The PDK used here is ASAP7 with modified .lib files: the timing, capacitance and power values were changed, while the .lef, .gds and wire RC files are unchanged. All results below are for the modified .lib, and differ from what the original PDK gives.

<file path="src/rtl/comb_pkg.sv">
// comb_pkg: shared limits and helpers for the multichannel comb stage
package comb_pkg;
  localparam int MAX_M = 8;
  localparam int MAX_NCH = 16;
  function automatic int clog2_min1(input int n);
    return (n < 2) ? 1 : $clog2(n);
  endfunction
endpackage

</file>
<file path="src/rtl/comb_dly.sv">
// comb_dly: enabled shift register with synchronous zero; q_o is the oldest word
module comb_dly #(
  parameter int D = 4,
  parameter int W = 16
) (
  input  logic         clk,
  input  logic         rst,
  input  logic         en_i,
  input  logic         zero_i,
  input  logic [W-1:0] d_i,
  output logic [W-1:0] q_o
);
  logic [W-1:0] sr_q [D];
  // zero and shift together leave only the new word in the head slot
  always_ff @(posedge clk or posedge rst) begin
    if (rst) begin
      for (int i = 0; i < D; i++) sr_q[i] <= '0;
    end else begin
      sr_q[0] <= en_i ? d_i : zero_i ? '0 : sr_q[0];
      for (int i = 1; i < D; i++) sr_q[i] <= zero_i ? '0 : en_i ? sr_q[i-1] : sr_q[i];
    end
  end
  assign q_o = sr_q[D-1];
endmodule

</file>
<file path="src/rtl/comb_mc.sv">
// comb_mc: multichannel CIC comb y = x[n] - x[n-M] with sof realign, clear and bypass
module comb_mc
  import comb_pkg::*;
#(
  parameter int Win = 16,
  parameter int M   = 1,
  parameter int NCH = 4,
  parameter int CHW = clog2_min1(NCH)
) (
  input  logic                  clk,
  input  logic                  rst,
  input  logic                  val_in,
  input  logic signed [Win-1:0] data_in,
  input  logic                  sof_in,
  input  logic                  clr,
  input  logic                  bypass,
  output logic                  val_out,
  output logic signed [Win:0]   data_out,
  output logic [CHW-1:0]        ch_out
);
  if (M < 1 || M > MAX_M) begin : g_bad_m
    $error("comb_mc: M out of range");
  end
  if (NCH < 1 || NCH > MAX_NCH) begin : g_bad_nch
    $error("comb_mc: NCH out of range");
  end
  logic                  en, zero, val_q;
  logic [CHW-1:0]        cnt_q, cnt_d, ch, ch_q;
  logic signed [Win-1:0] tail;
  logic signed [Win:0]   data_q, data_d;
  comb_dly #(.D(NCH*M), .W(Win)) u_dly (
    .clk   (clk),
    .rst   (rst),
    .en_i  (en),
    .zero_i(zero),
    .d_i   (data_in),
    .q_o   (tail)
  );
  // clr wins over any sample; a misaligned sof wipes history and combs against zero
  always_comb begin
    en = val_in && !clr;
    ch = sof_in ? '0 : cnt_q;
    zero = clr || (en && sof_in && cnt_q != '0);
    cnt_d = clr ? '0 : !en ? cnt_q : (ch == CHW'(NCH-1)) ? '0 : ch + 1'b1;
    data_d = bypass ? (Win+1)'(data_in) : (Win+1)'(data_in) - (zero ? '0 : (Win+1)'(tail));
  end
  // single-cycle output register; data and tag hold between samples
  always_ff @(posedge clk or posedge rst) begin
    if (rst) begin
      val_q <= 1'b0;
      cnt_q <= '0;
      ch_q <= '0;
      data_q <= '0;
    end else begin
      val_q <= en;
      cnt_q <= cnt_d;
      if (en) begin
        data_q <= data_d;
        ch_q <= ch;
      end
    end
  end
  assign val_out = val_q;
  assign data_out = data_q;
  assign ch_out = ch_q;
endmodule

</file>
<file path="config.mk">
export PLATFORM = asap7
export DESIGN_NAME = comb_mc
export DESIGN_NICKNAME = d
export VERILOG_FILES = /design/src/rtl/comb_pkg.sv /design/src/rtl/comb_dly.sv /design/src/rtl/comb_mc.sv
export SDC_FILE = /design/constraint.sdc
export NUM_CORES = 1
export LEC_CHECK = 0
export ABC_CLOCK_PERIOD_IN_PS = 1250
export BC_NLDM_LIB_FILES = /design/modified/asap7sc7p5t_AO_RVT_FF_nldm_211120.lib /design/modified/asap7sc7p5t_INVBUF_RVT_FF_nldm_220122.lib /design/modified/asap7sc7p5t_OA_RVT_FF_nldm_211120.lib /design/modified/asap7sc7p5t_SIMPLE_RVT_FF_nldm_211120.lib /design/modified/asap7sc7p5t_SEQ_RVT_FF_nldm_220123.lib
export BUFFER_PORTS_ARGS = -buffer_cell BUFx2_ASAP7_75t_R
export CAP_MARGIN = 40
export CORE_ASPECT_RATIO = 0.9
export CORE_UTILIZATION = 55
export CORNER = BC
export CTS_CLUSTER_DIAMETER = 20
export DETAILED_ROUTE_END_ITERATION = 8
export GPL_TIMING_DRIVEN = 0
export HOLD_SLACK_MARGIN = 2.0
export MAX_ROUTING_LAYER = M5
export PLACE_DENSITY = 0.76
export SYNTH_ARGS = -nofsm -noshare
export SYNTH_HDL_FRONTEND = slang
export SYNTH_HIERARCHICAL = 1
export SYNTH_MINIMUM_KEEP_SIZE = 0
export SYNTH_SLANG_ARGS = --single-unit
export TNS_END_PERCENT = 30
</file>
<file path="constraint.sdc">
# times in ps, capacitances in fF
create_clock -name clk -period 1250 [get_ports clk]
set_input_delay 62.5 -clock clk [delete_from_list [all_inputs] [get_ports clk]]
set_output_delay 62.5 -clock clk [all_outputs]
set_load 5 [all_outputs]
</file>
<file path="asap7_excerpts/config.mk">
# From asap7/config.mk (excerpt)
# A value set with ?= is a default, which the design's own settings replace.
export DONT_USE_CELLS          = *x1p*_ASAP7* *xp*_ASAP7*
export DONT_USE_CELLS          += SDF* ICG*
export IO_PLACER_H             ?= M4
export IO_PLACER_V             ?= M5
export PLACE_DENSITY ?= 0.60
export MIN_ROUTING_LAYER       ?= M2
export MIN_CLK_ROUTING_LAYER   ?= M4
export MAX_ROUTING_LAYER       ?= M7
</file>
<file path="asap7_excerpts/tech.lef">
# From asap7/lef/asap7_tech_1x_201209.lef (excerpt)
LAYER M1
  TYPE ROUTING ;
  DIRECTION VERTICAL ;
  PITCH 0.036 ;
  WIDTH 0.018 ;
END M1
LAYER M2
  TYPE ROUTING ;
  DIRECTION HORIZONTAL ;
  WIDTH 0.018 ;
  PITCH 0.045 0.036 ;
END M2
LAYER M3
  TYPE ROUTING ;
  DIRECTION VERTICAL ;
  PITCH 0.036 ;
  WIDTH 0.018 ;
END M3
LAYER M4
  TYPE ROUTING ;
  DIRECTION HORIZONTAL ;
  PITCH 0.048 ;
  WIDTH 0.024 ;
END M4
LAYER M5
  TYPE ROUTING ;
  DIRECTION VERTICAL ;
  PITCH 0.048 ;
  WIDTH 0.024 ;
END M5
LAYER M6
  TYPE ROUTING ;
  DIRECTION HORIZONTAL ;
  PITCH 0.064 ;
  WIDTH 0.032 ;
END M6
LAYER M7
  TYPE ROUTING ;
  DIRECTION VERTICAL ;
  PITCH 0.064 ;
  WIDTH 0.032 ;
  TYPE ROUTING ;
  DIRECTION VERTICAL ;
END M7
# From asap7/lef/asap7sc7p5t_28_R_1x_220121a.lef (excerpt)
SITE asap7sc7p5t
  CLASS CORE ;
  SIZE 0.054 BY 0.270 ;
END asap7sc7p5t
</file>
<file path="asap7_excerpts/setRC.tcl">
# From asap7/setRC.tcl (excerpt)
# Resistance in kohm and capacitance in fF, per um of wire. Final timing uses extracted values instead.
set_layer_rc -layer M2 -resistance 4.62311E-02 -capacitance 1.84542E-01
set_layer_rc -layer M3 -resistance 3.63251E-02 -capacitance 1.53955E-01
set_layer_rc -layer M4 -resistance 2.03083E-02 -capacitance 1.89434E-01
set_layer_rc -layer M5 -resistance 1.93005E-02 -capacitance 1.71593E-01
set_layer_rc -layer M6 -resistance 1.18619E-02 -capacitance 1.76146E-01
set_layer_rc -layer M7 -resistance 1.25311E-02 -capacitance 1.47030E-01
set_wire_rc -signal -resistance 3.23151E-02 -capacitance 1.73323E-01
set_wire_rc -clock -resistance 5.13971E-02 -capacitance 1.44549E-01
</file>
<file path="asap7_excerpts/modified/cells.lib">
/* modified .lib: these are not the original PDK's values */
/* An excerpt, not the whole library; the values are the modified ones that the flow read. It holds,
   for a selection of cell families, the type with the most instances after synthesis (run 1). Some
   cells of the worst setup path after synthesis (run 1) are included. Delay tables are given for
   some arcs of that path, cut to the rows and columns near its slews and loads. Of an arc's
   conditions, only those that set its delay on the path are kept. The other tables are samples, cut
   to their first index points. All files have the units and conditions of the first. Everything
   else is left out. */
/* /design/modified/asap7sc7p5t_AO_RVT_FF_nldm_211120.lib (modified) */
library (asap7sc7p5t_AO_RVT_FF_nldm_211120) {
  delay_model : table_lookup;
  capacitive_load_unit (1,ff);
  leakage_power_unit : "1pW";
  time_unit : "1ps";
  voltage_unit : "1V";
  nom_voltage : 0.77;
  lu_table_template (delay_template_7x7_x1) {
    variable_1 : input_net_transition;
    variable_2 : total_output_net_capacitance;
  }
  cell (AO21x1_ASAP7_75t_R) {
    area : 0.08748;
    leakage_power () {
      value : 228.002;
    }
    pin (Y) {
      direction : output;
      function : "(A1 * A2) + (B)";
    }
    pin (A1) {
      direction : input;
      capacitance : 0.527007;
    }
    pin (A2) {
      direction : input;
      capacitance : 0.539047;
    }
    pin (B) {
      direction : input;
      capacitance : 0.539294;
    }
  }
  cell (AO32x1_ASAP7_75t_R) {
    area : 0.11664;
    pin (Y) {
      direction : output;
      function : "(A1 * A2 * A3) + (B1 * B2)";
      timing () {
        related_pin : "B2";
        timing_sense : positive_unate;
        timing_type : combinational;
        when : "(A1 * A2 * !A3 * B1)";
        cell_fall (delay_template_7x7_x1) {
          index_1 ("10, 20, 40");
          index_2 ("0.72, 1.44, 2.88, 5.76");
          values ( \
            "30.4156, 33.7976, 39.3867, 49.2406", \
            "34.6863, 38.0407, 43.6572, 53.5082", \
            "42.6661, 46.0156, 51.8291, 61.6181" \
          );
        }
      }
    }
    pin (A1) {
      direction : input;
      capacitance : 0.472543;
    }
    pin (A2) {
      direction : input;
      capacitance : 0.399276;
    }
    pin (A3) {
      direction : input;
      capacitance : 0.439831;
    }
    pin (B1) {
      direction : input;
      capacitance : 0.413023;
    }
    pin (B2) {
      direction : input;
      capacitance : 0.376626;
    }
  }
}
/* /design/modified/asap7sc7p5t_INVBUF_RVT_FF_nldm_220122.lib (modified) */
library (asap7sc7p5t_INVBUF_RVT_FF_nldm_211120) {
  lu_table_template (delay_template_7x7_x1) {
    variable_1 : input_net_transition;
    variable_2 : total_output_net_capacitance;
  }
  cell (BUFx2_ASAP7_75t_R) {
    area : 0.0729;
    leakage_power () {
      value : 167.869;
    }
    pin (Y) {
      direction : output;
      function : "A";
      timing () {
        related_pin : "A";
        timing_sense : positive_unate;
        timing_type : combinational;
        cell_fall (delay_template_7x7_x1) {
          index_1 ("20, 40");
          index_2 ("2.88, 5.76, 11.52, 23.04");
          values ( \
            "24.0477, 28.5186, 36.6579, 52.548", \
            "29.8107, 34.4341, 42.6802, 58.5907" \
          );
        }
      }
    }
    pin (A) {
      direction : input;
      capacitance : 0.478945;
    }
  }
  cell (INVx1_ASAP7_75t_R) {
    area : 0.04374;
    leakage_power () {
      value : 57.7307;
    }
    pin (Y) {
      direction : output;
      function : "!A";
      timing () {
        related_pin : "A";
        timing_sense : negative_unate;
        timing_type : combinational;
        cell_rise (delay_template_7x7_x1) {
          index_1 ("20, 40, 80, 160");
          index_2 ("1.44, 2.88, 5.76");
          values ( \
            "22.7626, 31.6664, 46.6455", \
            "30.3108, 42.2382, 60.2989", \
            "40.9567, 56.8562, 81.1705", \
            "55.7614, 76.9456, 110.122" \
          );
        }
      }
    }
    pin (A) {
      direction : input;
      capacitance : 0.519624;
    }
  }
}
/* /design/modified/asap7sc7p5t_OA_RVT_FF_nldm_211120.lib (modified) */
library (asap7sc7p5t_OA_RVT_FF_nldm_211120) {
  lu_table_template (delay_template_7x7_x1) {
    variable_1 : input_net_transition;
    variable_2 : total_output_net_capacitance;
  }
  power_lut_template (power_template_7x7_x1) {
    variable_1 : input_transition_time;
    variable_2 : total_output_net_capacitance;
  }
  cell (OA211x2_ASAP7_75t_R) {
    area : 0.11664;
    leakage_power () {
      value : 186.779;
    }
    pin (Y) {
      direction : output;
      function : "(A1 * B * C) + (A2 * B * C)";
      internal_power () {
        related_pin : "C";
        when : "(!A1 * A2 * B)";
        rise_power (power_template_7x7_x1) {
          index_1 ("5, 10");
          index_2 ("1.44, 2.88");
          values ( \
            "0.229777, 0.235784", \
            "0.227647, 0.23345" \
          );
        }
      }
    }
    pin (A1) {
      direction : input;
      capacitance : 0.595283;
    }
    pin (A2) {
      direction : input;
      capacitance : 0.627461;
    }
    pin (B) {
      direction : input;
      capacitance : 0.480719;
    }
    pin (C) {
      direction : input;
      capacitance : 0.491987;
    }
  }
  cell (OA21x2_ASAP7_75t_R) {
    area : 0.10206;
    pin (Y) {
      direction : output;
      function : "(A1 * B) + (A2 * B)";
      timing () {
        related_pin : "A2";
        timing_sense : positive_unate;
        timing_type : combinational;
        cell_fall (delay_template_7x7_x1) {
          index_1 ("5, 10, 20, 40");
          index_2 ("2.88, 5.76");
          values ( \
            "38.5578, 46.7638", \
            "41.2366, 49.4352", \
            "47.2299, 55.4098", \
            "56.7667, 65.1446" \
          );
        }
      }
    }
    pin (A1) {
      direction : input;
      capacitance : 0.680193;
    }
    pin (A2) {
      direction : input;
      capacitance : 0.713339;
    }
    pin (B) {
      direction : input;
      capacitance : 0.699953;
    }
  }
}
/* /design/modified/asap7sc7p5t_SIMPLE_RVT_FF_nldm_211120.lib (modified) */
library (asap7sc7p5t_SIMPLE_RVT_FF_nldm_250407) {
  lu_table_template (delay_template_7x7) {
    variable_1 : input_net_transition;
    variable_2 : total_output_net_capacitance;
  }
  power_lut_template (power_template_7x7) {
    variable_1 : input_transition_time;
    variable_2 : total_output_net_capacitance;
  }
  cell (AND2x2_ASAP7_75t_R) {
    area : 0.08748;
    cell_leakage_power : 243.096;
    leakage_power () {
      value : 243.096;
    }
    pin (Y) {
      direction : output;
      function : "(A * B)";
    }
    pin (A) {
      direction : input;
      capacitance : 0.446766;
    }
    pin (B) {
      direction : input;
      capacitance : 0.455839;
    }
  }
  cell (AND2x4_ASAP7_75t_R) {
    area : 0.1458;
    pin (Y) {
      direction : output;
      function : "(A * B)";
      timing () {
        related_pin : "A";
        timing_sense : positive_unate;
        timing_type : combinational;
        cell_fall (delay_template_7x7) {
          index_1 ("40, 80, 160");
          index_2 ("2.88, 5.76, 11.52");
          values ( \
            "32.9199, 36.068, 41.3362", \
            "42.7284, 46.1153, 51.5819", \
            "56.8997, 60.6235, 66.5091" \
          );
        }
      }
    }
    pin (A) {
      direction : input;
      capacitance : 0.891349;
    }
    pin (B) {
      direction : input;
      capacitance : 0.858967;
    }
  }
  cell (FAx1_ASAP7_75t_R) {
    area : 0.20412;
    cell_leakage_power : 234.142;
    leakage_power () {
      value : 234.142;
    }
    pin (CON) {
      direction : output;
      function : "(!A * !B) + (!A * !CI) + (!B * !CI)";
      timing () {
        related_pin : "B";
        timing_sense : negative_unate;
        timing_type : combinational;
        when : "(A * !CI)";
        cell_fall (delay_template_7x7) {
          index_1 ("20, 40");
          index_2 ("0.72, 1.44, 2.88");
          values ( \
            "31.4445, 37.3395, 48.7367", \
            "39.3636, 46.9892, 60.0689" \
          );
        }
      }
    }
    pin (SN) {
      direction : output;
      function : "(A * B * !CI) + (A * !B * CI) + (!A * B * CI) + (!A * !B * !CI)";
    }
    pin (A) {
      direction : input;
      capacitance : 2.06371;
    }
    pin (B) {
      direction : input;
      capacitance : 2.2644;
    }
    pin (CI) {
      direction : input;
      capacitance : 1.6678;
    }
  }
  cell (NAND2x1_ASAP7_75t_R) {
    area : 0.08748;
    cell_leakage_power : 203.003;
    leakage_power () {
      value : 203.003;
    }
    pin (Y) {
      direction : output;
      function : "(!A) + (!B)";
      internal_power () {
        related_pin : "B";
        rise_power (power_template_7x7) {
          index_1 ("5, 10, 20");
          index_2 ("0.72, 1.44");
          values ( \
            "0.279711, 0.305815", \
            "0.255113, 0.277761", \
            "0.246417, 0.259966" \
          );
        }
      }
    }
    pin (A) {
      direction : input;
      capacitance : 0.809235;
    }
    pin (B) {
      direction : input;
      capacitance : 0.810412;
    }
  }
  cell (NAND3x1_ASAP7_75t_R) {
    area : 0.16038;
    pin (Y) {
      direction : output;
      function : "(!A) + (!B) + (!C)";
      timing () {
        related_pin : "C";
        timing_sense : negative_unate;
        timing_type : combinational;
        cell_rise (delay_template_7x7) {
          index_1 ("20, 40, 80");
          index_2 ("1.44, 2.88");
          values ( \
            "23.5568, 28.8045", \
            "31.4151, 37.6186", \
            "42.99, 50.986" \
          );
        }
      }
    }
    pin (A) {
      direction : input;
      capacitance : 1.06551;
    }
    pin (B) {
      direction : input;
      capacitance : 1.03647;
    }
    pin (C) {
      direction : input;
      capacitance : 1.00006;
    }
  }
  cell (NOR3x1_ASAP7_75t_R) {
    area : 0.16038;
    cell_leakage_power : 71.2754;
    leakage_power () {
      value : 71.2754;
    }
    pin (Y) {
      direction : output;
      function : "(!A * !B * !C)";
      timing () {
        related_pin : "A";
        timing_sense : negative_unate;
        timing_type : combinational;
        cell_rise (delay_template_7x7) {
          index_1 ("5, 10, 20");
          index_2 ("0.72, 1.44, 2.88");
          values ( \
            "9.23423, 12.0754, 17.5373", \
            "11.1097, 13.9889, 19.4662", \
            "13.4791, 17.2693, 23.5504" \
          );
        }
      }
    }
    pin (A) {
      direction : input;
      capacitance : 1.63616;
    }
    pin (B) {
      direction : input;
      capacitance : 1.592;
    }
    pin (C) {
      direction : input;
      capacitance : 1.54721;
    }
  }
  cell (OR3x1_ASAP7_75t_R) {
    area : 0.08748;
    cell_leakage_power : 123.771;
    leakage_power () {
      value : 123.771;
    }
    pin (Y) {
      direction : output;
      function : "(A) + (B) + (C)";
      timing () {
        related_pin : "A";
        timing_sense : positive_unate;
        timing_type : combinational;
        cell_rise (delay_template_7x7) {
          index_1 ("5, 10");
          index_2 ("0.72, 1.44");
          values ( \
            "14.9783, 18.0992", \
            "17.0883, 20.2131" \
          );
        }
      }
    }
    pin (A) {
      direction : input;
      capacitance : 0.614473;
    }
    pin (B) {
      direction : input;
      capacitance : 0.576396;
    }
    pin (C) {
      direction : input;
      capacitance : 0.607492;
    }
  }
  cell (TIEHIx1_ASAP7_75t_R) {
    area : 0.04374;
    cell_leakage_power : 1.88536;
    leakage_power () {
      value : 1.88536;
    }
    pin (H) {
      direction : output;
      function : "1";
    }
  }
  cell (XNOR2x2_ASAP7_75t_R) {
    area : 0.16038;
    cell_leakage_power : 389;
    leakage_power () {
      value : 389;
    }
    pin (Y) {
      direction : output;
      function : "(A * B) + (!A * !B)";
    }
    pin (A) {
      direction : input;
      capacitance : 1.09306;
    }
    pin (B) {
      direction : input;
      capacitance : 1.02448;
    }
  }
  cell (XOR2x2_ASAP7_75t_R) {
    area : 0.16038;
    pin (Y) {
      direction : output;
      function : "(A * !B) + (!A * B)";
      timing () {
        related_pin : "A";
        timing_sense : non_unate;
        timing_type : combinational;
        cell_rise (delay_template_7x7) {
          index_1 ("5, 10, 20, 40");
          index_2 ("1.44, 2.88, 5.76");
          values ( \
            "35.9105, 39.9295, 46.771", \
            "38.1916, 42.217, 49.0572", \
            "42.1587, 46.1875, 53.0319", \
            "48.0246, 52.0215, 58.8484" \
          );
        }
      }
    }
    pin (A) {
      direction : input;
      capacitance : 1.00578;
    }
    pin (B) {
      direction : input;
      capacitance : 1.09256;
    }
  }
}
/* /design/modified/asap7sc7p5t_SEQ_RVT_FF_nldm_220123.lib (modified) */
library (asap7sc7p5t_SEQ_RVT_FF_nldm_220123) {
  lu_table_template (delay_template_7x7) {
    variable_1 : input_net_transition;
    variable_2 : total_output_net_capacitance;
  }
  power_lut_template (passive_power_template_7x1) {
    variable_1 : input_transition_time;
  }
  cell (DFFASRHQNx1_ASAP7_75t_R) {
    area : 0.37908;
    leakage_power () {
      value : 430.916;
    }
    pin (QN) {
      direction : output;
      function : "IQN";
      timing () {
        related_pin : "CLK";
        timing_sense : non_unate;
        timing_type : rising_edge;
        cell_fall (delay_template_7x7) {
          index_1 ("5, 10");
          index_2 ("2.88, 5.76");
          values ( \
            "78.0835, 94.1711", \
            "80.6518, 96.7346" \
          );
        }
      }
    }
    pin (CLK) {
      direction : input;
      capacitance : 0.538373;
      internal_power () {
        when : "(!D * !RESETN * !SETN * !QN)";
        rise_power (passive_power_template_7x1) {
          index_1 ("5, 10, 20");
          values ( \
            "0.25422, 0.250542, 0.246979" \
          );
        }
      }
    }
    pin (D) {
      direction : input;
      capacitance : 0.667069;
    }
    pin (RESETN) {
      direction : input;
      capacitance : 0.859113;
    }
    pin (SETN) {
      direction : input;
      capacitance : 1.24597;
    }
    ff (IQN,IQNN) {
      clear : "!SETN";
      clocked_on : "CLK";
      next_state : "!D";
      preset : "!RESETN";
    }
  }
}
</file>
Results with the modified .lib:
Use of the excerpt's cells after synthesis (run 1)
{"cell": "INVx1", "n": 97, "area_um2": 4.243}
{"cell": "DFFASRHQNx1", "n": 86, "area_um2": 32.601}
{"cell": "NAND2x1", "n": 61, "area_um2": 5.336}
{"cell": "OA211x2", "n": 60, "area_um2": 6.998}
{"cell": "AO21x1", "n": 53, "area_um2": 4.636}
{"cell": "BUFx2", "n": 45, "area_um2": 3.280}
{"cell": "XNOR2x2", "n": 21, "area_um2": 3.368}
{"cell": "OA21x2", "n": 20, "area_um2": 2.041}
{"cell": "NOR3x1", "n": 17, "area_um2": 2.726}
{"cell": "AND2x2", "n": 17, "area_um2": 1.487}
{"cell": "OR3x1", "n": 10, "area_um2": 0.875}
{"cell": "XOR2x2", "n": 4, "area_um2": 0.642}
{"cell": "FAx1", "n": 2, "area_um2": 0.408}
{"cell": "AO32x1", "n": 2, "area_um2": 0.233}
{"cell": "TIEHIx1", "n": 2, "area_um2": 0.087}
{"cell": "NAND3x1", "n": 1, "area_um2": 0.160}
{"cell": "AND2x4", "n": 1, "area_um2": 0.146}
{"cell": "other types (23)", "n": 73, "area_um2": 9.171}
{"cell": "all cells", "n": 572, "area_um2": 78.440}

Worst setup path after synthesis (run 1), arc by arc
Ideal clock, no wire load.
{"block": "synth_launch", "kind": "register to register", "launch_clk_at_ps": 0.0}
{"cell": "DFFASRHQNx1", "arc": "CLK to QN", "edges": "rise to fall", "input_transition_ps": 0.0, "fanout": 4, "output_load_fF": 3.24, "arc_delay_ps": 77.6, "t_out_ps": 77.6}
{"cell": "AND2x4", "arc": "A to Y", "edges": "fall to fall", "input_transition_ps": 47.7, "fanout": 4, "output_load_fF": 2.60, "arc_delay_ps": 34.5, "t_out_ps": 112.1}
{"cell": "OA21x2", "arc": "A2 to Y", "edges": "fall to fall", "input_transition_ps": 11.0, "fanout": 5, "output_load_fF": 4.05, "arc_delay_ps": 45.2, "t_out_ps": 157.2}
{"cell": "BUFx2", "arc": "A to Y", "edges": "fall to fall", "input_transition_ps": 28.8, "fanout": 10, "output_load_fF": 6.13, "arc_delay_ps": 31.6, "t_out_ps": 188.9}
{"cell": "BUFx2", "arc": "A to Y", "edges": "fall to fall", "input_transition_ps": 22.0, "fanout": 10, "output_load_fF": 7.84, "arc_delay_ps": 32.1, "t_out_ps": 220.9}
{"cell": "NAND2x1", "arc": "B to Y", "edges": "fall to rise", "input_transition_ps": 26.5, "fanout": 1, "output_load_fF": 2.26, "arc_delay_ps": 22.2, "t_out_ps": 243.2}
{"cell": "FAx1", "arc": "B to CON", "edges": "rise to fall", "input_transition_ps": 26.7, "fanout": 3, "output_load_fF": 2.14, "arc_delay_ps": 46.4, "t_out_ps": 289.6}
{"cell": "INVx1", "arc": "A to Y", "edges": "fall to rise", "input_transition_ps": 61.7, "fanout": 4, "output_load_fF": 2.85, "arc_delay_ps": 49.8, "t_out_ps": 339.4}
{"cell": "OA21x2", "arc": "A2 to Y", "edges": "rise to rise", "input_transition_ps": 61.5, "fanout": 1, "output_load_fF": 1.47, "arc_delay_ps": 51.3, "t_out_ps": 390.7}
{"cell": "OAI22x1", "arc": "A2 to Y", "edges": "rise to fall", "input_transition_ps": 20.2, "fanout": 2, "output_load_fF": 0.85, "arc_delay_ps": 21.4, "t_out_ps": 412.1}
{"cell": "AO32x1", "arc": "B2 to Y", "edges": "fall to fall", "input_transition_ps": 29.9, "fanout": 2, "output_load_fF": 2.06, "arc_delay_ps": 44.4, "t_out_ps": 456.5}
{"cell": "NAND3x1", "arc": "C to Y", "edges": "fall to rise", "input_transition_ps": 21.4, "fanout": 2, "output_load_fF": 1.78, "arc_delay_ps": 25.4, "t_out_ps": 481.9}
{"cell": "AO31x2", "arc": "A3 to Y", "edges": "rise to rise", "input_transition_ps": 31.4, "fanout": 4, "output_load_fF": 2.68, "arc_delay_ps": 28.7, "t_out_ps": 510.5}
{"cell": "AO21x1", "arc": "A1 to Y", "edges": "rise to rise", "input_transition_ps": 18.2, "fanout": 1, "output_load_fF": 0.93, "arc_delay_ps": 20.5, "t_out_ps": 531.0}
{"cell": "XOR2x2", "arc": "A to Y", "edges": "rise to rise", "input_transition_ps": 12.5, "fanout": 1, "output_load_fF": 0.63, "arc_delay_ps": 36.9, "t_out_ps": 567.9}
{"cell": "OA211x2", "arc": "A2 to Y", "edges": "rise to rise", "input_transition_ps": 10.4, "fanout": 1, "output_load_fF": 0.67, "arc_delay_ps": 37.2, "t_out_ps": 605.1}
{"block": "synth_path_end", "arrival_time_ps": 605.1, "required_time_ps": 1224.1, "setup_slack_ps": 619.0}

Results with the modified .lib:
==> results.ini, run 1 <==
[outcome]
status = finished, final reports clean

[synthesis]
ys_warn_count = 33
synth_comb_area_leader = compound AO/OA/AOI/OAI gates
synth_simple_gate_area_share_pct = 17.2
synth-seq-area-share_pct = 41.6
syn_area_um2 = 78.4
synthAdderAreaFrac_pct = 0.855
syn_avg_cell_area_um2 = 0.137
post_synth_num_cell_types = 40
synth-xor-area-share_pct = 5.33
synth_cells = 572
synth_compound_area_share_pct = 23.1
ys_ff_latch = 86
async_flop_share_pct = 100
ys.flop_type = DFFASRHQNx1

[placed_design]
dp_slack_ps = 569
gp_congestion = 0.622
io_buffers = 41
hpwl_um = 1190

[clock_tree]
clk_pin_slew_ps = 25
cts_sinks = 86
cts_root_buf = BUFx4
cts-hold-fix-buffers = 1
htreeDepth = 3
postCtsSetupRepairBufs = 0
cts_tree = built
cts_buffers = 9
cts_resized = 0
clk_latency_ps = 60
cts_buffer_depth = 2

[critical_path]
crit_slowest_cell = DFFASRHQNx1
path_class = register to register
cp-end-kind = register
critical_path_buf_inv_count = 3
required_ps = 1287
worstPathMaxFanout = 10
worstPathCellList = AND2x4, OA21x2, BUFx2, BUFx2, NAND2x1, FAx1, INVx1, OA21x2, OAI22x1, AO32x1, NAND3x1, AO31x2, AOI211x1, XNOR2x2, OA211x2
path_delay_family = compound AO/OA/AOI/OAI gates
worstPathArrival_ps = 736
r2r_slack_ps = 551
slowest_delay_ps = 92
cp-start-kind = register

[global_routing]
grt.total_usage_pct = 13.1
grt_pass1_vias = 5104
grt_pass1_wl_um = 2510
grt_max_degree = 32
grt_overflow = 0

[final_layout]
drive_gt1_share_pct = 36.4
area_growth_pct = 16.3
layout.nets = 737
n_fill_cell = 716
diodes = 0
utilization_pct = 65.8

[routing]
dr.first_iter.drc_count = 165
firstDrtPassIters = 4
drc = 0
wl_um = 1560
via_per_inst = 6.87
wl_per_cell_um = 1.95
ant_nets = 0
vias = 5494

[die]
io_pins = 42
die_area_um2 = 194
rows = 41
die_w_um = 14.6
die_h_um = 13.3
core-area_um2 = 139
start_util_pct = 56.6

[sta]
finalHoldViolCount = 0
setup_tns_ps = 0
grt_setup_unrepaired = false
fin_crit_ps = 699
report.final.slew_viol_count = 0
setup_violations = 0
relSlewSlack_pct = 72.4
fin_skew_ps = 4.91
layout_worst_path_cycle_share_pct = 55.9
worst_slew_pin_slew_ps = 88.2
fin_ws_ps = 551
max_clock_freq_mhz = 1430

[power]
cellPowerDensity_nw_per_um2 = 2400
p_leak_nw = 102
p_total_mw = 0.219
vdd_ir_drop_max_uv = 839

[hold_path]
min_path_type = input port to register

[run]
maxCapViolCount = 0

state kept, by name, indices dropped and copies added, names as in the netlist:
signal	cells
u_dly/sr_q	48
data_out	17
u_dly/q_o	16
ch_out	2
cnt_q	2
val_out	1
metal layers:
metal / GRT usage, % / routed length [um] / vias up / share of wire [%]
M2: 25.0 / 627 / 3064 / 40
M4: 2.36 / 144 / 38 / 9.2
M5: 1.97 / 27 / 0 / 1.7
M3: 19.9 / 762 / 328 / 49
M1: - / - / 2064 / -
M6: - / 0 / 0 / 0
M7: - / 0 / - / 0
synth_stat cells, drive strengths merged, types with 8 or more instances:
cell type  number  share of area (%)
AND2           18                2.1
XNOR2          21                4.3
DFFASRHQN      86                 42
OR3            10                1.1
AND3           16                1.8
NOR3           17                3.5
AO21           53                5.9
BUF            55                6.2
OA211          60                8.9
NAND2          62                7.0
OA21           20                2.6
INV           100                5.7
OR2             8               0.89
kinds of logic after synthesis:
family | after synthesis
AOI/OAI and AO/OA | 162
buffers and inverters | 155
and+or+nand+nor | 137
DFF | 86
xor gates and xnor gates | 26
adders and majority gates | 4
other | 2
layout by cell type, fill, tap and decap left out, drive strengths merged, types with 2 or more instances in the layout:
cell,n
BUF,112
INV,102
DFFASRHQN,86
TIEHI,86
NAND2,62
OA211,60
AO21,53
XNOR2,21
OA21,20
AND2,18
NOR3,17
AND3,16
OR3,10
OR2,8
AO221,5
AOI21,5
XOR2,5
OAI21,4
AO222,4
CKINVDC,3
MAJ,2
AND4,2
AO32,2
AOI22,2
NOR2,2
AO31,2
AOI221,2
FA,2
per-stage QoR:
stage / cells / hold slack [ps] / cell area [um^2]
after floorplan: 656 / 61.3 / 82.1
after global placement: 779 / 63.4 / 87.5
after detailed placement: 781 / 64.0 / 88.2
after CTS: 798 / 9.13 / 91.0
after global routing: 800 / 7.06 / 91.3
final: 800 / 11.6 / 91.3
area by class of cell:
type	count	area (um^2)	area share, %
clock buffer	11	1.56	1.71
inverter	100	4.52	4.95
buffer	55	4.86	5.32
tap	82	2.39	2.62
timing repair buffer	46	3.99	4.38
multi-input combinational	329	36.4	39.9
tie	86	3.76	4.12
sequential	86	32.6	35.7
clock inverter	5	1.17	1.28
power breakdown:
group          switching (mW)  internal, mW
logic                  0.0385        0.0316
clock network          0.0414        0.0408
registers             0.00453        0.0623
total                  0.0844         0.135
final timing paths:
check                                    startpoint                          to  cells past startpoint
max                            cnt_q[1]$_DFFE_PP0P_    data_out[14]$_DFFE_PP0P_                     15
min                                     data_in[10]  u_dly/sr_q[58]$_DFFE_PP0P_                      2
max reg2reg                    cnt_q[1]$_DFFE_PP0P_    data_out[14]$_DFFE_PP0P_                     15
min reg2reg                data_out[15]$_DFFE_PP0P_    data_out[15]$_DFFE_PP0P_                      1
max in group asynchronous                       rst     data_out[8]$_DFFE_PP0P_                      5
min in group asynchronous                       rst    u_dly/q_o[3]$_DFFE_PP0P_                      3
Power figures use the tool's default switching activity.
==> inputs of run 2 (changes only) <==
--- a/config.mk
+++ b/config.mk
@@ -5,7 +5,8 @@
 export SDC_FILE = /design/constraint.sdc
 export NUM_CORES = 1
 export LEC_CHECK = 0
-export ABC_CLOCK_PERIOD_IN_PS = 1250
+export ABC_AREA = 1
+export ABC_CLOCK_PERIOD_IN_PS = 700
 export BC_NLDM_LIB_FILES = /design/modified/asap7sc7p5t_AO_RVT_FF_nldm_211120.lib /design/modified/asap7sc7p5t_INVBUF_RVT_FF_nldm_220122.lib /design/modified/asap7sc7p5t_OA_RVT_FF_nldm_211120.lib /design/modified/asap7sc7p5t_SIMPLE_RVT_FF_nldm_211120.lib /design/modified/asap7sc7p5t_SEQ_RVT_FF_nldm_220123.lib
 export BUFFER_PORTS_ARGS = -buffer_cell BUFx2_ASAP7_75t_R
 export CAP_MARGIN = 40
@@ -17,7 +18,7 @@
 export GPL_TIMING_DRIVEN = 0
 export HOLD_SLACK_MARGIN = 2.0
 export MAX_ROUTING_LAYER = M5
-export PLACE_DENSITY = 0.76
+export PLACE_DENSITY = 0.75
 export SYNTH_ARGS = -nofsm -noshare
 export SYNTH_HDL_FRONTEND = slang
 export SYNTH_HIERARCHICAL = 1
==> constraint.sdc (replaced) <==
# times in ps, capacitances in fF
create_clock -name clk -period 700 [get_ports clk]
set_input_delay 35 -clock clk [delete_from_list [all_inputs] [get_ports clk]]
set_output_delay 35 -clock clk [all_outputs]
set_load 5 [all_outputs]
Results with the modified .lib:
==> run 2 against run 1 <==
  * Clock power grew 65%
  * Combinational power grew 65%
  * Sequential power grew 61%
  * Design area grew 13%
  * Non-clock buffer count grew 7
  * Synthesized cell count grew 23%
==> results.ini, run 2 <==
[power]
vdd_ir_drop_max_uv = 1490  ; was 839 uV
p_leak_nw = 126  ; was 102 nW
cellPowerDensity_nw_per_um2 = 3500  ; was 2400 nW/um^2

[clock_tree]
cts-hold-fix-buffers = 21  ; was 1
cts_tree = built  ; unchanged
cts_sinks = 86  ; unchanged
cts_resized = 0  ; unchanged
clk_pin_slew_ps = 26  ; was 25 ps
cts_buffers = 9  ; unchanged
cts_root_buf = BUFx4  ; unchanged
clk_latency_ps = 59  ; was 60 ps
cts_buffer_depth = 2  ; unchanged
htreeDepth = 3  ; unchanged
postCtsSetupRepairBufs = 0  ; unchanged

[critical_path]
worstPathMaxFanout = 8  ; was 10
path_class = register to register  ; unchanged
worstRegToRegCells = 15  ; unchanged
worstPathArrival_ps = 590  ; was 736 ps
required_ps = 738  ; was 1287 ps
timing.rr.start = cnt_q[1]$_DFFE_PP0P_  ; unchanged
slowest_delay_ps = 85  ; was 92 ps
worstPathCellList = NAND2x1, AOI21x1, NAND2x1, XOR2x2, NAND2x2, NOR2x1, NAND2x1, NAND2x2, NAND2x2, NAND2x1, AO21x1, AO21x1, FAx1, NOR2x1, OA22x2  ; was AND2x4, OA21x2, BUFx2, BUFx2, NAND2x1, FAx1, INVx1, OA21x2, OAI22x1, AO32x1, NAND3x1, AO31x2, AOI211x1, XNOR2x2, OA211x2
cp-start-kind = register  ; unchanged
crit_slowest_cell = DFFASRHQNx1  ; unchanged
rr_endpoint = data_out[15]$_DFFE_PP0P_  ; was data_out[14]$_DFFE_PP0P_
cpMostUsedCell = NAND2x1
cp-end-kind = register  ; unchanged
r2r_slack_ps = 147  ; was 551 ps

[die]
rows = 44  ; was 41
start_util_pct = 56.0  ; was 56.6%
die_h_um = 14.1  ; was 13.3 um
die_area_um2 = 216  ; was 194 um^2
die_w_um = 15.4  ; was 14.6 um
core-area_um2 = 158  ; was 139 um^2
io_pins = 42  ; unchanged

[synthesis]
synth_top_area_cell = DFFASRHQNx1  ; unchanged
async_flop_share_pct = 100  ; unchanged
ys_top_cells_by_area = DFFASRHQNx1, NAND2x1, NOR2x1  ; was DFFASRHQNx1, OA211x2, NAND2x1
synth_cells = 701  ; was 572
ys.flop_type = DFFASRHQNx1  ; unchanged
syn_avg_cell_area_um2 = 0.127  ; was 0.137 um^2
ys_ff_latch = 86  ; unchanged
synth.top_cell.area_share_pct = 36.7  ; was 41.6%
yosysMostFrequentCell = NAND2x1  ; was INVx1
syn_area_um2 = 88.8  ; was 78.4 um^2
ys_warn_count = 33  ; unchanged
synthTopCellsByCount = NAND2x1, INVx1, DFFASRHQNx1  ; was INVx1, DFFASRHQNx1, NAND2x1
synth-seq-area-share_pct = 36.7  ; was 41.6%
post_synth_num_cell_types = 30  ; was 40

[placed_design]
dpl_cell_area_um2 = 98.6  ; was 88.2 um^2
io_buffers = 40  ; was 41
gp_congestion = 0.629  ; was 0.622
hpwl_um = 1230  ; was 1190 um

[hold_path]
min_path_type = input port to register  ; unchanged
whs_path_depth = 4  ; was 2
min_from = data_in[8]  ; was data_in[10]
hold-path-endpoint = u_dly/sr_q[56]$_DFFE_PP0P_  ; was u_dly/sr_q[58]$_DFFE_PP0P_

[final_layout]
drive_gt1_share_pct = 24.8  ; was 36.4%
diodes = 0  ; unchanged
largest_reg_flops = 48  ; unchanged
utilization_pct = 64.9  ; was 65.8%
final_common_cell = NAND2x1  ; was INVx1
final_cell_mix = NAND2x1, BUFx2, INVx1  ; was INVx1, BUFx2, DFFASRHQNx1, TIEHIx1, NAND2x1
stdcell_area_um2 = 103  ; was 91.3 um^2
area_growth_pct = 15.8  ; was 16.3%
layout.nets = 885  ; was 737
top_register = u_dly/sr_q  ; unchanged

[routing]
ant_nets = 0  ; unchanged
drc = 0  ; unchanged
wl_um = 1580  ; was 1560 um
wl_m4_um = 95  ; was 144 um
vias = 5665  ; was 5494
wl_m3_um = 824  ; was 762 um
dr.first_iter.drc_count = 96  ; was 165
firstDrtPassIters = 3  ; was 4
wl_per_cell_um = 1.66  ; was 1.95 um
wl_m2_um = 619  ; was 627 um
via_per_inst = 5.94  ; was 6.87

[sta]
fin_crit_ps = 553  ; was 699 ps
report.final.slew_viol_count = 0  ; unchanged
finalHoldViolCount = 0  ; unchanged
layout_worst_path_cycle_share_pct = 78.9  ; was 55.9%
relSlewSlack_pct = 11.1  ; was 72.4%
worst_hold_slack_ps = 4.58  ; was 11.6 ps
setup_violations = 0  ; unchanged
grt_setup_unrepaired = false  ; unchanged
setup_tns_ps = 0  ; unchanged
worst_slew_pin_slew_ps = 285  ; was 88.2 ps
max_clock_freq_mhz = 1810  ; was 1430 MHz
fin_skew_ps = 4.44  ; was 4.91 ps

[run]
maxCapViolCount = 0  ; unchanged

[global_routing]
grt_overflow = 0  ; unchanged
grt_max_degree = 30  ; was 32
grt_pass1_wl_um = 2650  ; was 2510 um
grt_pass1_vias = 5479  ; was 5104
grt.total_usage_pct = 12.3  ; was 13.1%

[outcome]
status = finished, final reports clean  ; unchanged

## run 2: changes by cell type after synthesis, sizes merged, moves of 10 or more
cell and change:
NAND2 +208, NOR2 +61, OA211 -60, AOI21 +31, AO21 -29, NOR3 -17
XNOR2 -16, NAND3 +14, AND3 -13, BUF -12, OR3 -10
## run 2: area by class of cell
class | instances | area (um^2)
timing repair buffer | 65 | 5.23
multi-input combinational | 467 | 47.1
tap | 88 | 2.57
clock inverter | 5 | 1.14
fill | 847 | 55.7
tie | 86 | 3.76
buffer | 43 | 4.26
sequential | 86 | 32.6
clock buffer | 11 | 1.39
inverter | 103 | 4.75
## run 2: metrics by stage
step | setup WS [ps] | cells | power (mW)
finish | 147 | 954 | 0.360
global route | 128 | 954 | 0.374
CTS | 149 | 952 | 0.362
detailed placement | 156 | 915 | 0.224
global placement | 165 | 913 | 0.221
floorplan | 197 | 785 | 0.200
## run 2: cells by family after synthesis
group,Yosys count,synth area share [%]
buf+inv,146,10.1
xor+xnor,13,2.35
fa+ha+maj,2,0.460
simple gates,363,39.5
flops,86,36.7
compound gates,89,10.7
other cells,2,0.0985
## run 2: routing by layer
| metal | up-vias | GRT usage (%) | part of all wire [%] |
|---|---|---|---|
| M1 | 2300 | - | - |
| M2 | 3098 | 21.5 | 39 |
| M3 | 225 | 20.2 | 52 |
| M4 | 42 | 1.89 | 6.0 |
| M5 | 0 | 2.49 | 2.8 |
| M6 | 0 | - | 0 |
| M7 | - | - | 0 |
## run 2: where the power goes
group          switching, mW  internal, mW
combinational         0.0711        0.0446
clock                 0.0719        0.0641
sequential           0.00642         0.102
## run 2: critical path: cells and delay by family (launching register included)
kind / cells / cell delay [ps]
AND/OR/NAND/NOR: 9 / 189
flip-flops: 1 / 85
AO/OA/AOI/OAI: 4 / 129
adder cells (fa/ha/maj): 1 / 73
XOR/XNOR: 1 / 51
## run 2: worst max-delay path by stage
| stage | depth (start not counted) | endpoint | startpoint |
|---|---|---|---|
| after floorplan | 15 | data_out[15]$_DFFE_PP0P_ | cnt_q[1]$_DFFE_PP0P_ |
| after global placement | 15 | data_out[15]$_DFFE_PP0P_ | cnt_q[1]$_DFFE_PP0P_ |
| after detailed placement | 15 | data_out[15]$_DFFE_PP0P_ | cnt_q[1]$_DFFE_PP0P_ |
| after CTS | 15 | data_out[15]$_DFFE_PP0P_ | cnt_q[1]$_DFFE_PP0P_ |
| after global routing | 15 | data_out[15]$_DFFE_PP0P_ | cnt_q[1]$_DFFE_PP0P_ |
| final | 15 | data_out[15]$_DFFE_PP0P_ | cnt_q[1]$_DFFE_PP0P_ |
